**config.mk**
```make
export PLATFORM = asap7
export DESIGN_NAME = instr_sequencer_flat
export DESIGN_NICKNAME = d
export VERILOG_FILES = /design/src/rtl/instr_sequencer_if.sv /design/src/rtl/instr_sequencer.sv /design/src/flat_wrapper.sv
export SDC_FILE = /design/constraint.sdc
export NUM_CORES = 1
export LEC_CHECK = 0
export BUFFER_PORTS_ARGS = -buffer_cell BUFx3_ASAP7_75t_R
export CAP_MARGIN = 0
export CORE_MARGIN = 1.2
export CORE_UTILIZATION = 25
export CORNER = WC
export DETAILED_ROUTE_END_ITERATION = 7
export RECOVER_POWER = 100
export SLEW_MARGIN = 20
export SYNTH_ARGS = -nofsm -noshare
export SYNTH_HDL_FRONTEND = slang
export SYNTH_SLANG_ARGS = --single-unit
```
**constraint.sdc**
```tcl
# times in ps, capacitances in fF
create_clock -name clk -period 545 [get_ports clk]
set_input_delay 109 -clock clk [delete_from_list [all_inputs] [get_ports clk]]
set_output_delay 109 -clock clk [all_outputs]
set_load 0.5 [all_outputs]
```
**src/rtl/instr_sequencer_if.sv**
```systemverilog
// rtl/instr_sequencer_if.sv - instruction fetch and datapath strobe bundle for instr_sequencer
interface instr_sequencer_if #(
  parameter int PC_W = 8
);
  logic            imem_req;
  logic [PC_W-1:0] imem_addr;
  logic            imem_ack;
  logic [31:0]     imem_rdata;
  logic [31:0]     ir_out;
  logic            ir_valid;
  logic            exec_done;
  logic            flag_sign;
  logic            flag_zero;
  logic            flag_carry;
  logic            flag_overflow;

  modport master (
    output imem_req, imem_addr, ir_out, ir_valid,
    input  imem_ack, imem_rdata, exec_done,
    input  flag_sign, flag_zero, flag_carry, flag_overflow
  );

  modport slave (
    input  imem_req, imem_addr, ir_out, ir_valid,
    output imem_ack, imem_rdata, exec_done,
    output flag_sign, flag_zero, flag_carry, flag_overflow
  );
endinterface

```
**src/rtl/instr_sequencer.sv**
```systemverilog
// rtl/instr_sequencer.sv - fetch/decode/execute controller for the 16-bit GPR datapath
module instr_sequencer #(
  parameter int PC_W          = 8,
  parameter int FETCH_TIMEOUT = 15
) (
  input  logic             clk,
  input  logic             sys_rst,
  input  logic             start,
  instr_sequencer_if.master bus,
  output logic [PC_W-1:0]  pc,
  output logic             busy,
  output logic             halted,
  output logic             fault,
  output logic [15:0]      instr_count
);

  localparam int TO_W = (FETCH_TIMEOUT < 2) ? 1 : $clog2(FETCH_TIMEOUT);
  localparam logic [TO_W-1:0] TO_LAST = TO_W'(FETCH_TIMEOUT - 1);

  localparam logic [4:0] OP_JMP = 5'b01100;
  localparam logic [4:0] OP_JC  = 5'b01101;
  localparam logic [4:0] OP_JNC = 5'b01110;
  localparam logic [4:0] OP_JS  = 5'b01111;
  localparam logic [4:0] OP_JZ  = 5'b10000;
  localparam logic [4:0] OP_JV  = 5'b10001;
  localparam logic [4:0] OP_HLT = 5'b11111;

  typedef enum logic [2:0] {
    S_IDLE,
    S_FETCH,
    S_DECODE,
    S_EXEC,
    S_HALT
  } state_t;

  state_t          state;
  logic [TO_W-1:0] to_cnt;
  logic            f_sign;
  logic            f_zero;
  logic            f_carry;
  logic            f_ovf;

  logic [4:0]      opcode;
  logic [PC_W-1:0] target;
  logic            is_branch;
  logic            is_halt;
  logic            take;

  assign opcode        = bus.ir_out[31:27];
  assign target        = bus.ir_out[PC_W-1:0];
  assign bus.imem_addr = pc;

  // Branch conditions look only at flags latched from the last completed datapath op.
  always_comb begin
    is_branch = 1'b1;
    take      = 1'b0;
    case (opcode)
      OP_JMP:  take = 1'b1;
      OP_JC:   take = f_carry;
      OP_JNC:  take = ~f_carry;
      OP_JS:   take = f_sign;
      OP_JZ:   take = f_zero;
      OP_JV:   take = f_ovf;
      default: is_branch = 1'b0;
    endcase
    is_halt = (opcode == OP_HLT);
  end

  always_ff @(posedge clk) begin
    if (!sys_rst) begin
      state        <= S_IDLE;
      pc           <= '0;
      bus.ir_out   <= '0;
      bus.ir_valid <= 1'b0;
      bus.imem_req <= 1'b0;
      busy         <= 1'b0;
      halted       <= 1'b0;
      fault        <= 1'b0;
      instr_count  <= '0;
      to_cnt       <= '0;
      f_sign       <= 1'b0;
      f_zero       <= 1'b0;
      f_carry      <= 1'b0;
      f_ovf        <= 1'b0;
    end else begin
      case (state)
        S_IDLE, S_HALT: begin
          if (start) begin
            state        <= S_FETCH;
            pc           <= '0;
            fault        <= 1'b0;
            instr_count  <= '0;
            to_cnt       <= '0;
            bus.imem_req <= 1'b1;
            busy         <= 1'b1;
            halted       <= 1'b0;
          end
        end
        S_FETCH: begin
          if (bus.imem_ack) begin
            bus.ir_out   <= bus.imem_rdata;
            bus.imem_req <= 1'b0;
            to_cnt       <= '0;
            state        <= S_DECODE;
          end else if (to_cnt == TO_LAST) begin
            fault        <= 1'b1;
            bus.imem_req <= 1'b0;
            busy         <= 1'b0;
            halted       <= 1'b1;
            to_cnt       <= '0;
            state        <= S_HALT;
          end else begin
            to_cnt <= to_cnt + TO_W'(1);
          end
        end
        S_DECODE: begin
          if (is_branch) begin
            pc           <= take ? target : pc + PC_W'(1);
            bus.imem_req <= 1'b1;
            state        <= S_FETCH;
            if (instr_count != 16'hFFFF) instr_count <= instr_count + 16'd1;
          end else if (is_halt) begin
            busy   <= 1'b0;
            halted <= 1'b1;
            state  <= S_HALT;
          end else begin
            bus.ir_valid <= 1'b1;
            state        <= S_EXEC;
          end
        end
        S_EXEC: begin
          bus.ir_valid <= 1'b0;
          if (bus.exec_done) begin
            f_sign       <= bus.flag_sign;
            f_zero       <= bus.flag_zero;
            f_carry      <= bus.flag_carry;
            f_ovf        <= bus.flag_overflow;
            pc           <= pc + PC_W'(1);
            bus.imem_req <= 1'b1;
            state        <= S_FETCH;
            if (instr_count != 16'hFFFF) instr_count <= instr_count + 16'd1;
          end
        end
        default: state <= S_IDLE;
      endcase
    end
  end

endmodule

```
**src/flat_wrapper.sv**
```systemverilog
// flat-port wrapper written by rule: the top's interface ports become plain ports
module instr_sequencer_flat 
#(
  parameter int PC_W          = 8,
  parameter int FETCH_TIMEOUT = 15
)
  (clk, sys_rst, start, pc, busy, halted, fault, instr_count, bus_imem_req, bus_imem_addr, bus_ir_out, bus_ir_valid, bus_imem_ack, bus_imem_rdata, bus_exec_done, bus_flag_sign, bus_flag_zero, bus_flag_carry, bus_flag_overflow);
  instr_sequencer_if #(.PC_W(PC_W)) bus_i ();
  input  logic clk;
  input  logic sys_rst;
  input  logic start;
  output logic [PC_W-1:0] pc;
  output logic busy;
  output logic halted;
  output logic fault;
  output logic [15:0] instr_count;
  output wire logic [$bits(bus_i.imem_req)-1:0] bus_imem_req;
  output wire logic [$bits(bus_i.imem_addr)-1:0] bus_imem_addr;
  output wire logic [$bits(bus_i.ir_out)-1:0] bus_ir_out;
  output wire logic [$bits(bus_i.ir_valid)-1:0] bus_ir_valid;
  input wire logic [$bits(bus_i.imem_ack)-1:0] bus_imem_ack;
  input wire logic [$bits(bus_i.imem_rdata)-1:0] bus_imem_rdata;
  input wire logic [$bits(bus_i.exec_done)-1:0] bus_exec_done;
  input wire logic [$bits(bus_i.flag_sign)-1:0] bus_flag_sign;
  input wire logic [$bits(bus_i.flag_zero)-1:0] bus_flag_zero;
  input wire logic [$bits(bus_i.flag_carry)-1:0] bus_flag_carry;
  input wire logic [$bits(bus_i.flag_overflow)-1:0] bus_flag_overflow;
  assign bus_imem_req = bus_i.imem_req;
  assign bus_imem_addr = bus_i.imem_addr;
  assign bus_ir_out = bus_i.ir_out;
  assign bus_ir_valid = bus_i.ir_valid;
  assign bus_i.imem_ack = bus_imem_ack;
  assign bus_i.imem_rdata = bus_imem_rdata;
  assign bus_i.exec_done = bus_exec_done;
  assign bus_i.flag_sign = bus_flag_sign;
  assign bus_i.flag_zero = bus_flag_zero;
  assign bus_i.flag_carry = bus_flag_carry;
  assign bus_i.flag_overflow = bus_flag_overflow;
  instr_sequencer #(.PC_W(PC_W), .FETCH_TIMEOUT(FETCH_TIMEOUT)) u_core (.clk(clk), .sys_rst(sys_rst), .start(start), .bus(bus_i), .pc(pc), .busy(busy), .halted(halted), .fault(fault), .instr_count(instr_count));
endmodule
```
==> After elaboration in Yosys (flattened, before gate mapping) <==
Cells that the tools add are included.
{ "classes": {"n_shift": 0, "order_cmp": 0, "muxes": 43, "n_reduce_logical": 17, "mul": 0, "div_mod_pow": 0, "n_addsub": 3, "n_bitwise": 1, "n_eq_ne": 22} }
{ "op_table": {"columns": ["operator", "count"], "rows": [
  ["16-bit two-way mux", 4],
  ["16-bit one-hot mux with 3 select lines", 1],
  ["8-bit two-way mux", 4],
  ["8-bit one-hot mux with 3 select lines", 1],
  ["5-bit by 4-bit == test with 1-bit output, second input constant", 4],
  ["3-bit two-way mux", 6],
  ["16-bit by 1-bit adder with 16-bit output, second input constant", 1],
  ["1-bit two-way mux", 16],
  ["16-bit != test, second input constant", 1],
  ["5-bit == test, second input constant", 3],
  ["4-bit two-way mux", 3],
  ["3-bit one-hot mux with 4 select lines", 1],
  ["2-bit != test, second input constant", 5],
  ["8-bit by 1-bit adder with 8-bit output, second input constant", 1],
  ["4-bit one-hot mux with 2 select lines", 1],
  ["4-bit AND reduction", 2],
  ["3-bit by 2-bit == test with 1-bit output, second input constant", 2],
  ["2-bit by 1-bit != test with 1-bit output, second input constant", 3],
  ["1-bit one-hot mux with 3 select lines", 2],
  ["1-bit one-hot mux with 6 select lines", 1],
  ["2-bit AND reduction", 3],
  ["3-bit AND reduction", 2],
  ["6-bit AND reduction", 1],
  ["3-bit nonzero test", 2],
  ["14 further kinds", 16]
]} }
{ "totals": {"latch_bits": 0, "n_memories": 0, "mem_bits_rw": 0, "rom_bits": 0, "reg_bits": 72, "input_bits": 41} }

==> Longest topological paths before layout <==
Gate-level depths: netlist of the first run.
{ "logic_depth": {"word_depth": 5, "ltp_mapped": 9} }

==> Least setup slack after synthesis of the first run <==
No wires, ideal clock.
{ "synth_path": {"path_kind": "flip-flop to flip-flop", "from": "register u_core.instr_count[1]", "to": "register u_core.instr_count[5]", "period_less_slack_ps": 589.3, "setup_ps": 29.1, "slack_ps": -44.3, "stages_incl_launch_ff": 10, "t_arrival_ps": 560.2, "cell_sequence": "DFFHQNx1 OR5x2 OR5x1 BUFx6f OR5x1 AND3x1 BUFx6f BUFx12f NAND3x2 AND3x2"} }
{ "synth_between": {"elab_chain_cells": 4} }
{ "synth_rtl": {"columns": ["item", "line", "text"], "rows": [
  ["from (decl)", "instr_sequencer.sv:14", "output logic [15:0] instr_count"],
  ["from (signal assigned)", "instr_sequencer.sv:121", "if (instr_count != 16'hFFFF) instr_count <= instr_count + 16'd1;"],
  ["from (signal assigned)", "instr_sequencer.sv:141", "if (instr_count != 16'hFFFF) instr_count <= instr_count + 16'd1;"],
  ["16-bit by 1-bit adder with 16-bit output or 16-bit != test (tied branches)", "instr_sequencer.sv:121, instr_sequencer.sv:141", null],
  ["16-bit two-way mux (*)", "instr_sequencer.sv:121, instr_sequencer.sv:141", null],
  ["16-bit two-way mux (on tied branches)", "instr_sequencer.sv:133, instr_sequencer.sv:117", null],
  ["16-bit one-hot mux with 3 select lines (*)", "instr_sequencer.sv:86", "case (state)"]
]} }
Every way passes the cells marked *; elsewhere a longest branch is shown, timed or not. The select of a mux whose other input is x is not followed.
A chain may end at the register's enable or synchronous reset.

==> Final worst setup path of the first run <==
{ "layout_path": {"from": "register u_core.instr_count[2]", "to": "register u_core.instr_count[5]"} }
Same word-level chain as after synthesis.

==> reports/qor.tcl, run 1 <==
set qor(outcome) {finished clean}
set qor(drt_drc_violations_left) 0
set qor(m4_wl_um) 131
set qor(hold_end) {u_core.busy$_SDFFE_PN0P_}
set qor(clock_net_sink_count) 72
set qor(critical-path-slowest-cell) {DFFHQNx1_ASAP7_75t_R}
set qor(ctsLongestPathBuffers) 2
set qor(holdPathStages) 2
set qor(dieHeight_um) 17.6
set qor(grt_max_degree) 33
set qor(highest-signal-layer) {M5}
set qor(seq_area_frac_synth_pct) 36.6
set qor(postCtsResizedCells) 0
set qor(synthTopCellsByArea) {DFFHQNx1_ASAP7_75t_R 37%, OA211x2_ASAP7_75t_R 9.6%, BUFx2_ASAP7_75t_R 8.8%}
set qor(place.port_buffers) 109
set qor(worst_hold_check_path_type) {in2reg}
set qor(timing.final.ws_setup_ps) 18.4
set qor(initial_utilization_pct) 25.7
set qor(report.final.slew_viol_count) 0
set qor(area_of_the_multi_input_gates_um2) 26.4
set qor(rsz0062_at_grt) {false}
set qor(p_leak_nw) 893
set qor(die_width_um) 17.6
set qor(report.final.hold_viol_count) 0
set qor(cts.clk_slew.worst_paths_ps) 39
set qor(syn2layout_area_growth_pct) 16.0
set qor(final-setup-viol-count) 0
set qor(rows) 55
set qor(postRouteWirelength_mm) 1.31
set qor(grt_first_pass_wirelength_mm) 2.00
set qor(fin_skew_ps) 6.34
set qor(antenna-diode-count) 0
set qor(cell_area_after_technology_mapping_um2) 57.4
set qor(drive_gt1_share_pct) 41.3
set qor(worst_path_most_repeated_cell) {OR5x1_ASAP7_75t_R}
set qor(place_congestion) 0.531
set qor(firstDrtPassIters) 4
set qor(synth.lib_cells_used.distinct) 38
set qor(crit-reg2reg-capture) {u_core.instr_count[5]$_SDFFE_PN0P_}
set qor(nNetsFinal) 583
set qor(clock_h_tree_levels) 3
set qor(netlist_instances) 487
set qor(antenna_violating_nets_left) 0
set qor(post_cts_hold_buffer_count) 0
set qor(ff2ff_path_depth) 7
set qor(max-slew-margin-rel_pct) 57.1
set qor(cts_tree) {built}
set qor(max_stage_delay_ps) 91
set qor(post-place-ws_ps) 18.6
set qor(synth_area_per_cell_um2) 0.118
set qor(io-pin-count) 110
set qor(final.period_utilization_pct) 96.6
set qor(timing.critical_path.depth) 7
set qor(routed-via-count) 4267
set qor(synth_most_common_cell) {INVx1_ASAP7_75t_R}
set qor(fin_util_pct) 29.8
set qor(crit_start) {u_core.instr_count[2]$_SDFFE_PN0P_}
set qor(timing.critical_path.buf_inv) 1
set qor(dieArea_um2) 308
set qor(synth_warnings) 1
set qor(finalCriticalPeriod_ps) 527
set qor(critical_path_peak_fanout) 19
set qor(synthTopCellsByCount) {78 x INVx1_ASAP7_75t_R, 72 x DFFHQNx1_ASAP7_75t_R, 69 x BUFx2_ASAP7_75t_R}
set qor(cts_bufs_inserted) 9
set qor(final-seq-area_um2) 21.0
set qor(postSynthRegisterBits) 72
set qor(timing.fmax_mhz) 1900
set qor(cpLargestDelayFamily) {simple AND/OR/NAND/NOR gates}
set qor(synth_top_area_share_pct) 36.6
set qor(gr-usage-all-layers_pct) 5.13
set qor(timing.reg2reg.setup_slack_ps) 18
set qor(power-per-cell-area_mw_per_mm2) 5690
set qor(worstSetupPathType) {reg2reg}
set qor(worst_hold_startpoint) {start}
set qor(critPathArrivalTime_ps) 606
set qor(post_cts.repair.setup_buffers) 0
set qor(via_count_of_the_first_global_routing_pass) 4092
set qor(route.layer.m2.wl_um) 543
set qor(maximum_vdd_ir_drop_uv) 1580
set qor(drv.max_cap_violation_count) 0
set qor(dr_wl_m3_um) 581
set qor(detail_route.iter0.violations) 132
set qor(synth.largest_area_cell) {DFFHQNx1_ASAP7_75t_R}
set qor(vias_per_cell) 6.49
set qor(core_um2) 224
set qor(cts-root-buf) {BUFx4_ASAP7_75t_R}
set qor(detailed_placement_wirelength_estimate_um) 981
set qor(required_ps) 625
set qor(worst_skew_pair.late_latency_ps) 95
set qor(post_synthesis_net_count) 528
set qor(synth_async_sr_flop_share_pct) 0
set qor(worstMarginPinSlew_ps) 137
set qor(setup.worst_path.end_class) {flop}
set qor(grt-ovfl-total) 0
set qor(critical_path.cell_chain) {OR5x2, OR5x1, OR5x1, AND3x1, BUFx6f, NAND3x2, AND3x2}
set qor(worstReg2RegStart) {u_core.instr_count[2]$_SDFFE_PN0P_}
set qor(yosys_most_used_dff) {DFFHQNx1_ASAP7_75t_R}
set qor(avgRoutedWirePerCell_um) 1.99
set qor(fill_cells) 1054
set qor(critPathLaunchType) {flop}
flip-flops by register name, indices dropped and copies added, names as in the netlist:
signal / cells
u_core.to_cnt: 4
u_core.bus.imem_addr: 8
u_core.busy: 1
u_core.f_ovf: 1
u_core.fault: 1
u_core.halted: 1
u_core.state: 3
u_core.bus.ir_out: 32
u_core.f_zero: 1
u_core.f_carry: 1
u_core.bus.imem_req: 1
u_core.instr_count: 16
u_core.bus.ir_valid: 1
u_core.f_sign: 1
worst max-delay path by stage:
stage                                                      to  slack, ps
after global placement     u_core.instr_count[5]$_SDFFE_PN0P_         22
after global routing      u_core.instr_count[13]$_SDFFE_PN0P_          6
after floorplan            u_core.instr_count[5]$_SDFFE_PN0P_        -44
after CTS                  u_core.instr_count[5]$_SDFFE_PN0P_         18
after detailed placement   u_core.instr_count[5]$_SDFFE_PN0P_         19
final                      u_core.instr_count[5]$_SDFFE_PN0P_         18
power breakdown:
| part | switching [W] | internal [W] | leakage [nW] |
|---|---|---|---|
| clock network | 0.0000479 | 0.0000838 | 58.6 |
| registers | 0.00000672 | 0.000140 | 187 |
| logic | 0.0000519 | 0.0000477 | 647 |
per-stage QoR:
step	total power (W)	cell area (um^2)	std cells	hold slack [ps]	setup TNS (ps)
2_1_floorplan	0.000240	57.4	487	76.3	-456
3_3_place_gp	0.000257	64.7	641	79.3	0
3_5_place_dp	0.000257	64.7	641	79.7	0
4_1_cts	0.000386	67.6	657	50.1	0
5_1_grt	0.000392	66.6	657	47.9	0
6_report	0.000379	66.6	657	53.3	0
cell type report:
type / count / area share [%]
timing repair buffer: 123 / 14.5
inverter: 79 / 5.19
multi-input combinational: 257 / 39.6
clock inverter: 2 / 0.285
sequential: 72 / 31.5
clock buffer: 14 / 4.12
tap: 110 / 4.82
metal layers:
layer  global-route usage [%]  vias to the layer above
M2                       11.4                     2268
M3                       9.38                      217
M4                       2.88                       61
M6                          0                        0
M5                       1.63                        0
M1                          -                     1721
M7                          0                        -
cell families after synthesis:
group           synth area share (%)
buf+inv                         17.5
compound gates                  27.6
simple gates                    18.3
flops                           36.6
cells in the final DEF, fill, tap and decap left out, types with 2 or more instances in the layout:
cell type and n:
AND3x2_ASAP7_75t_R 2, AO221x1_ASAP7_75t_R 4, BUFx4_ASAP7_75t_R 9, AOI21x1_ASAP7_75t_R 5
NAND2x1_ASAP7_75t_R 21, OAI21x1_ASAP7_75t_R 4, OAI22x1_ASAP7_75t_R 3, AND4x1_ASAP7_75t_R 2
BUFx3_ASAP7_75t_R 40, AO21x1_ASAP7_75t_R 55, DFFHQNx1_ASAP7_75t_R 72, OR4x1_ASAP7_75t_R 3
OR2x2_ASAP7_75t_R 9, AND3x1_ASAP7_75t_R 16, BUFx2_ASAP7_75t_R 83, AO32x1_ASAP7_75t_R 12
NOR2x1_ASAP7_75t_R 22, INVx1_ASAP7_75t_R 79, AND2x2_ASAP7_75t_R 13, BUFx24_ASAP7_75t_R 4
AND4x2_ASAP7_75t_R 3, AOI22x1_ASAP7_75t_R 2, OA21x2_ASAP7_75t_R 6, OR3x1_ASAP7_75t_R 12
OR5x1_ASAP7_75t_R 4, OA211x2_ASAP7_75t_R 47, AOI211x1_ASAP7_75t_R 2
Power figures use the tool's default switching activity.
==> run 2, diff against run 1 <==
--- a/config.mk
+++ b/config.mk
@@ -5,12 +5,15 @@
 export SDC_FILE = /design/constraint.sdc
 export NUM_CORES = 1
 export LEC_CHECK = 0
+export ABC_AREA = 1
 export BUFFER_PORTS_ARGS = -buffer_cell BUFx3_ASAP7_75t_R
 export CAP_MARGIN = 0
 export CORE_MARGIN = 1.2
 export CORE_UTILIZATION = 25
 export CORNER = WC
+export CTS_BUF_LIST = BUFx4_ASAP7_75t_R
 export DETAILED_ROUTE_END_ITERATION = 7
+export MAX_ROUTING_LAYER = M5
 export RECOVER_POWER = 100
 export SLEW_MARGIN = 20
 export SYNTH_ARGS = -nofsm -noshare
==> run 2 against run 1 <==
Effect of this change: sequential share of layout area fell by 2.7 points; global-route usage rose by 1.6 points; die area rose by 5.9%; register-to-register slack improved by 33 ps; total power fell by 15%; critical path depth rose by 2; critical endpoint is now u_core.instr_count[9]$_SDFFE_PN0P_; worst setup slack improved by 33 ps; via count rose by 1.7%.
==> reports/qor.tcl, run 2 <==
set qor(synthTopCellsByArea) {DFFHQNx1_ASAP7_75t_R 34%, OA21x2_ASAP7_75t_R 13%, NAND2x1_ASAP7_75t_R 10%}
set qor(rsz0062_at_grt) {false}
set qor(worst_skew_pair.late_latency_ps) 97 ;# +2 ps
set qor(synth_async_sr_flop_share_pct) 0 ;# unchanged
set qor(postRouteWirelength_mm) 1.37 ;# +4.5%
set qor(firstDrtPassIters) 4 ;# unchanged
set qor(final-setup-viol-count) 0 ;# unchanged
set qor(post_cts_hold_buffer_count) 0 ;# unchanged
set qor(place.port_buffers) 109 ;# unchanged
set qor(io-pin-count) 110 ;# unchanged
set qor(synth_most_common_cell) {INVx1_ASAP7_75t_R}
set qor(critical_path_peak_fanout) 16 ;# -3
set qor(fin_setup_tns_ps) 0 ;# unchanged
set qor(fill_cells) 1188 ;# +13%
set qor(holdWs_ps) 40.1 ;# -13.2 ps
set qor(drt_drc_violations_left) 0 ;# unchanged
set qor(vias_per_cell) 5.94 ;# -8.6%
set qor(synth_warnings) 1 ;# unchanged
set qor(rows) 57 ;# +3.6%
set qor(worstSetupPathType) {reg2reg}
set qor(gr-usage-all-layers_pct) 6.74 ;# +1.6 points
set qor(worst_hold_check_path_type) {in2reg}
set qor(fin_skew_ps) 8.96 ;# +2.62 ps
set qor(antenna_violating_nets_left) 0 ;# unchanged
set qor(synth.largest_area_cell) {DFFHQNx1_ASAP7_75t_R}
set qor(largest_register_ff_count) 32 ;# unchanged
set qor(final.period_utilization_pct) 90.6 ;# -6.0 points
set qor(detailed_placement_wirelength_estimate_mm) 1.08 ;# +10%
set qor(cts-root-buf) {BUFx4_ASAP7_75t_R}
set qor(critPathLaunchType) {flop}
set qor(most_frequent_standard_cell_in_the_layout_excluding_fill_and_tap_cells) {INVx1_ASAP7_75t_R}
set qor(synth.lib_cells_used.distinct) 30 ;# -21%
set qor(seq_area_frac_synth_pct) 34.2 ;# -2.3 points
set qor(dieHeight_um) 18.1 ;# +2.9%
set qor(avgRoutedWirePerCell_um) 1.87 ;# -6.1%
set qor(maximum_vdd_ir_drop_uv) 1240 ;# -22%
set qor(grt_first_pass_wirelength_mm) 2.12 ;# +6.0%
set qor(cts.clk_slew.worst_paths_ps) 42 ;# +3 ps
set qor(synth_top_area_share_pct) 34.2 ;# -2.3 points
set qor(syn2layout_area_growth_pct) 18.6
set qor(core_um2) 240 ;# +7.4%
set qor(outcome) {finished clean}
set qor(nNetsFinal) 653 ;# +12%
set qor(max-slew-margin-rel_pct) 40.2 ;# -17 points
set qor(power-per-cell-area_mw_per_mm2) 4430 ;# -22%
set qor(report.final.slew_viol_count) 0 ;# unchanged
set qor(finalCriticalPeriod_ps) 494 ;# -32.9 ps
set qor(required_ps) 614 ;# -11 ps
set qor(p_leak_nw) 940 ;# +5.3%
set qor(drv.max_cap_violation_count) 0 ;# unchanged
set qor(report.final.hold_viol_count) 0 ;# unchanged
set qor(yosys_most_used_dff) {DFFHQNx1_ASAP7_75t_R}
set qor(post_cts.repair.setup_buffers) 0 ;# unchanged
set qor(detail_route.iter0.violations) 43 ;# -67%
set qor(routed-via-count) 4341 ;# +1.7%
set qor(grt_max_degree) 34 ;# +3.0%
set qor(setup.worst_path.end_class) {flop}
set qor(postCtsResizedCells) 0 ;# unchanged
set qor(synth_area_per_cell_um2) 0.119 ;# +0.83%
set qor(critPathArrivalTime_ps) 563 ;# -43 ps
set qor(cell_area_after_technology_mapping_um2) 61.3 ;# +6.8%
set qor(place_congestion) 0.559 ;# +5.3%
set qor(grt-ovfl-total) 0 ;# unchanged
set qor(via_count_of_the_first_global_routing_pass) 4151 ;# +1.4%
set qor(synthTopCellsByCount) {82 x INVx1_ASAP7_75t_R, 79 x OA21x2_ASAP7_75t_R, 72 x DFFHQNx1_ASAP7_75t_R}
set qor(layout_common_cells) {85 x INVx1_ASAP7_75t_R, 79 x OA21x2_ASAP7_75t_R, 72 x DFFHQNx1_ASAP7_75t_R}
set qor(cts_bufs_inserted) 9 ;# unchanged
set qor(regMostFlops) {u_core.bus.ir_out}
set qor(worstMarginPinSlew_ps) 191 ;# +54.0 ps
set qor(ctsLongestPathBuffers) 2 ;# unchanged
set qor(dieArea_um2) 326 ;# +5.9%
set qor(clock_net_sink_count) 72 ;# unchanged
set qor(postSynthRegisterBits) 72 ;# unchanged
set qor(die_width_um) 18.1 ;# +2.9%
set qor(drive_gt1_share_pct) 40.8 ;# -0.47 points
set qor(clock_h_tree_levels) 3 ;# unchanged
set qor(post_synthesis_net_count) 557 ;# +5.5%
set qor(netlist_instances) 516 ;# +6.0%
set qor(cts_tree) {built}
set qor(initial_utilization_pct) 25.5 ;# -0.12 points
set qor(timing.fmax_mhz) 2030 ;# +6.7%
set qor(antenna-diode-count) 0 ;# unchanged
==> run 2: worst paths after layout <==
path	cells after the start	end	start	slack, ps
setup / recovery	9	u_core.instr_count[9]$_SDFFE_PN0P_	u_core.state[1]$_SDFFE_PN0P_	51
hold / removal	2	u_core.bus.ir_out[25]$_SDFFE_PN0P_	bus_imem_rdata[25]	40
setup reg to reg	9	u_core.instr_count[9]$_SDFFE_PN0P_	u_core.state[1]$_SDFFE_PN0P_	51
hold reg to reg	1	u_core.to_cnt[1]$_SDFFE_PN0P_	u_core.to_cnt[1]$_SDFFE_PN0P_	83
==> run 2: metrics by stage <==
step	cell area [um^2]	util (%)	setup WS, ps	std cells	power (W)
2_1_floorplan	61.3	-	113	516	0.000228
3_3_place_gp	72.3	30.1	77.3	715	0.000254
3_5_place_dp	72.3	30.1	71.3	715	0.000254
4_1_cts	73.9	30.8	62.7	731	0.000331
5_1_grt	72.7	30.3	23.9	731	0.000334
6_report	72.7	30.3	51.3	731	0.000322
==> run 2: routing by layer <==
| metal | share of wire, % | wire length [um] | global-route usage [%] |
|---|---|---|---|
| M6 | 0 | 0 | - |
| M5 | 2.7 | 37 | 1.09 |
| M4 | 13 | 172 | 3.78 |
| M7 | 0 | 0 | - |
| M3 | 41 | 563 | 8.80 |
| M2 | 43 | 595 | 12.0 |
==> run 2: critical path: stages (launching register included) <==
cell and delay, ps:
DFFHQNx1_ASAP7_75t_R 96, INVx1_ASAP7_75t_R 33, NAND2x2_ASAP7_75t_R 30, NOR2x1_ASAP7_75t_R 60, AOI21x1_ASAP7_75t_R 45, NAND3x2_ASAP7_75t_R 43
NOR2x2_ASAP7_75t_R 50, INVx4_ASAP7_75t_R 55, NAND2x1_ASAP7_75t_R 26, AOI21x1_ASAP7_75t_R 20
==> run 2: where the power goes <==
part,internal [W],switching (W),leakage [nW]
Combinational,0.0000442,0.0000511,726
Clock,0.0000306,0.0000491,25.3
Sequential,0.000139,0.00000728,189
==> run 2: cell families after synthesis <==
group,share of synthesized area [%]
AO/OA/AOI/OAI,28.5
XOR/XNOR,2.35
buffers and inverters,10.9
flip-flops,34.2
AND/OR/NAND/NOR,24.0
==> run 2: cell type report <==
cell class              count  area [um^2]  area share, %
clock buffers              10         1.02           1.40
clock inverters             6        0.539          0.742
inverters                  90         4.05           5.57
multi-input cells         322         33.5           46.1
flip-flops and latches     72         21.0           28.9
well taps                 114         3.32           4.57
repair buffers            117         9.26           12.7
==> run 3, diff against run 2 <==
--- a/config.mk
+++ b/config.mk
@@ -5,7 +5,6 @@
 export SDC_FILE = /design/constraint.sdc
 export NUM_CORES = 1
 export LEC_CHECK = 0
-export ABC_AREA = 1
 export BUFFER_PORTS_ARGS = -buffer_cell BUFx3_ASAP7_75t_R
 export CAP_MARGIN = 0
 export CORE_MARGIN = 1.2
==> run 3 against run 2 <==
Effect of this change: flip-flop and latch count did not move; die area fell by 5.6%; clock power fell by 4.6%; register-to-register slack got worse by 31 ps; fmax fell by 6.0%.
==> reports/qor.tcl, run 3 (synthesis results as in run 1) <==
set qor(worst_path_most_repeated_cell) {OR5x1_ASAP7_75t_R}
set qor(required_ps) 624 ;# +10 ps
set qor(via_count_of_the_first_global_routing_pass) 4061 ;# -2.2%
set qor(worstMarginPinSlew_ps) 135 ;# -56.5 ps
set qor(avgRoutedWirePerCell_um) 1.97 ;# +5.5%
set qor(most_frequent_standard_cell_in_the_layout_excluding_fill_and_tap_cells) {BUFx2_ASAP7_75t_R}
set qor(critPathArrivalTime_ps) 605 ;# +42 ps
set qor(largest_register_ff_count) 32 ;# unchanged
set qor(finalCriticalPeriod_ps) 525 ;# +31.5 ps
set qor(regMostFlops) {u_core.bus.ir_out}
set qor(p_leak_nw) 858 ;# -8.7%
set qor(nNetsFinal) 583 ;# -11%
set qor(report.final.hold_viol_count) 0 ;# unchanged
set qor(cts-root-buf) {BUFx4_ASAP7_75t_R}
set qor(max_stage_delay_ps) 91 ;# -5 ps
set qor(m4_wl_um) 124 ;# -28%
set qor(detail_route.iter0.violations) 120 ;# +180%
set qor(worst_hold_startpoint) {start}
set qor(antenna_violating_nets_left) 0 ;# unchanged
set qor(fin_cells) 656 ;# -10%
set qor(setup.worst_path.end_class) {flop}
set qor(placement.cell_area_um2) 64.7 ;# -11%
set qor(hold_end) {u_core.busy$_SDFFE_PN0P_}
set qor(final.period_utilization_pct) 96.4 ;# +5.8 points
set qor(critPathLaunchType) {flop}
set qor(grt-ovfl-total) 0 ;# unchanged
set qor(postCtsResizedCells) 0 ;# unchanged
set qor(routed-via-count) 4254 ;# -2.0%
set qor(dieArea_um2) 308 ;# -5.6%
set qor(timing.critical_path.buf_inv) 1 ;# -1
set qor(critical_path.cell_chain) {OR5x2, OR5x1, OR5x1, AND3x1, BUFx6f, NAND3x2, AND3x2}
set qor(report.power.total_w) 0.000323 ;# +0.19%
set qor(route.layer.m2.wl_um) 539 ;# -9.4%
set qor(final_cell_area_um2) 65.1 ;# -10%
set qor(highest-signal-layer) {M5}
set qor(initial_utilization_pct) 25.7 ;# +0.12 points
set qor(dieHeight_um) 17.6 ;# -2.8%
set qor(syn2layout_area_growth_pct) 13.5
set qor(fill_cells) 1061 ;# -11%
set qor(placed_cells) 641 ;# -10%
set qor(holdPathStages) 2 ;# unchanged
set qor(cts_tree) {built}
set qor(firstDrtPassIters) 4 ;# unchanged
set qor(postRouteWirelength_mm) 1.30 ;# -5.3%
set qor(post_cts.repair.setup_buffers) 0 ;# unchanged
set qor(rows) 55 ;# -3.5%
set qor(critical-path-slowest-cell) {DFFHQNx1_ASAP7_75t_R}
set qor(dr_wl_m3_um) 571 ;# +1.4%
set qor(place.port_buffers) 109 ;# unchanged
set qor(critical_path_peak_fanout) 19 ;# +3
set qor(grt_first_pass_wirelength_mm) 2.02 ;# -5.0%
set qor(detailed_placement_wirelength_estimate_um) 978 ;# -9.6%
set qor(fin_skew_ps) 6.76 ;# -2.20 ps
set qor(cpLargestDelayFamily) {simple AND/OR/NAND/NOR gates}
set qor(max-slew-margin-rel_pct) 57.8 ;# +18 points
set qor(drive_gt1_share_pct) 41.2 ;# +0.37 points
set qor(antenna-diode-count) 0 ;# unchanged
set qor(worst_skew_pair.late_latency_ps) 95 ;# -2 ps
set qor(cts_bufs_inserted) 9 ;# unchanged
set qor(io-pin-count) 110 ;# unchanged
set qor(power-per-cell-area_mw_per_mm2) 4960 ;# +12%
set qor(die_width_um) 17.6 ;# -2.8%
set qor(ctsLongestPathBuffers) 2 ;# unchanged
set qor(grt_max_degree) 33 ;# -2.9%
set qor(drt_drc_violations_left) 0 ;# unchanged
set qor(place_congestion) 0.587 ;# +5.0%
set qor(layout_common_cells) {82 x BUFx2_ASAP7_75t_R, 79 x INVx1_ASAP7_75t_R, 72 x DFFHQNx1_ASAP7_75t_R}
set qor(worstReg2RegStart) {u_core.instr_count[2]$_SDFFE_PN0P_}
set qor(worstSetupPathType) {reg2reg}
set qor(timing.critical_path.depth) 7 ;# -2
set qor(timing.fmax_mhz) 1900 ;# -6.0%
set qor(cts.clk_slew.worst_paths_ps) 38 ;# -3 ps
set qor(drv.max_cap_violation_count) 0 ;# unchanged
set qor(clock_h_tree_levels) 3 ;# unchanged
set qor(rsz0062_at_grt) {false}
set qor(gr-usage-all-layers_pct) 6.73 ;# -0.0096 points
set qor(timing.reg2reg.setup_slack_ps) 20 ;# -31 ps
set qor(clock_net_sink_count) 72 ;# unchanged
set qor(outcome) {finished clean}
set qor(core_um2) 224 ;# -6.8%
set qor(maximum_vdd_ir_drop_uv) 1110 ;# -10%
set qor(crit-reg2reg-capture) {u_core.instr_count[5]$_SDFFE_PN0P_}
set qor(final-setup-viol-count) 0 ;# unchanged
set qor(post_cts_hold_buffer_count) 0 ;# unchanged
set qor(vias_per_cell) 6.48 ;# +9.2%
set qor(ff2ff_path_depth) 7 ;# -2
set qor(worst_hold_check_path_type) {in2reg}
set qor(holdWs_ps) 52.6 ;# +12.5 ps
set qor(report.final.slew_viol_count) 0 ;# unchanged
## run 3: changes by cell type in the layout (fill, tap and decap cells not counted), moves of 8 or more
cell                 before  now
XOR2x2_ASAP7_75t_R        9    0
NOR2x1_ASAP7_75t_R       35   22
OR2x2_ASAP7_75t_R         1    9
AO21x1_ASAP7_75t_R       16   55
OR3x1_ASAP7_75t_R         4   12
AND3x1_ASAP7_75t_R        6   16
AO32x1_ASAP7_75t_R        0   12
AOI21x1_ASAP7_75t_R      44    5
OAI21x1_ASAP7_75t_R      15    4
BUFx2_ASAP7_75t_R        71   82
NAND2x1_ASAP7_75t_R      70   21
OA21x2_ASAP7_75t_R       79    6
OA211x2_ASAP7_75t_R       5   47
## run 3: worst max-delay path by stage
stage | start | endpoint | slack, ps
6_report | u_core.instr_count[2]$_SDFFE_PN0P_ | u_core.instr_count[5]$_SDFFE_PN0P_ | 20
5_1_grt | u_core.instr_count[2]$_SDFFE_PN0P_ | u_core.instr_count[5]$_SDFFE_PN0P_ | 6
2_1_floorplan | u_core.instr_count[1]$_SDFFE_PN0P_ | u_core.instr_count[5]$_SDFFE_PN0P_ | -44
3_3_place_gp | u_core.instr_count[2]$_SDFFE_PN0P_ | u_core.instr_count[5]$_SDFFE_PN0P_ | 23
3_5_place_dp | u_core.instr_count[2]$_SDFFE_PN0P_ | u_core.instr_count[5]$_SDFFE_PN0P_ | 19
4_1_cts | u_core.instr_count[2]$_SDFFE_PN0P_ | u_core.instr_count[5]$_SDFFE_PN0P_ | 20
## run 3: metrics by stage
stage / util (%) / setup slack [ps] / TNS, ps
finish: 29.1 / 19.8 / 0
global route: 29.1 / 5.71 / 0
CTS: 29.6 / 19.8 / 0
detailed placement: 28.9 / 19.2 / 0
global placement: 28.9 / 23.2 / 0
floorplan: - / -44.2 / -456
## run 3: per-layer routing
| metal | GRT usage [%] | up-vias |
|---|---|---|
| M7 | - | - |
| M6 | - | 0 |
| M5 | 1.79 | 0 |
| M4 | 2.83 | 70 |
| M3 | 9.26 | 236 |
| M2 | 11.7 | 2228 |
| M1 | - | 1720 |
## run 3: area by class of cell
type	count	area [um^2]	share of cell area (%)
clock buffers	9	0.919	1.41
clock inverters	6	0.554	0.851
inverters	79	3.46	5.31
flip-flops and latches	72	21.0	32.2
well taps	110	3.21	4.93
repair buffers	123	9.62	14.8
multi-input cells	257	26.4	40.5
## run 3: worst register-to-register path, stage by stage (launching register included)
cell,delay (ps)
DFFHQNx1_ASAP7_75t_R,91
OR5x2_ASAP7_75t_R,89
OR5x1_ASAP7_75t_R,84
OR5x1_ASAP7_75t_R,88
AND3x1_ASAP7_75t_R,37
BUFx6f_ASAP7_75t_R,40
NAND3x2_ASAP7_75t_R,37
AND3x2_ASAP7_75t_R,44
## run 3: report_power, final
group,internal [W],switching [W]
registers,0.000140,0.00000679
logic,0.0000477,0.0000516
clock network,0.0000282,0.0000478
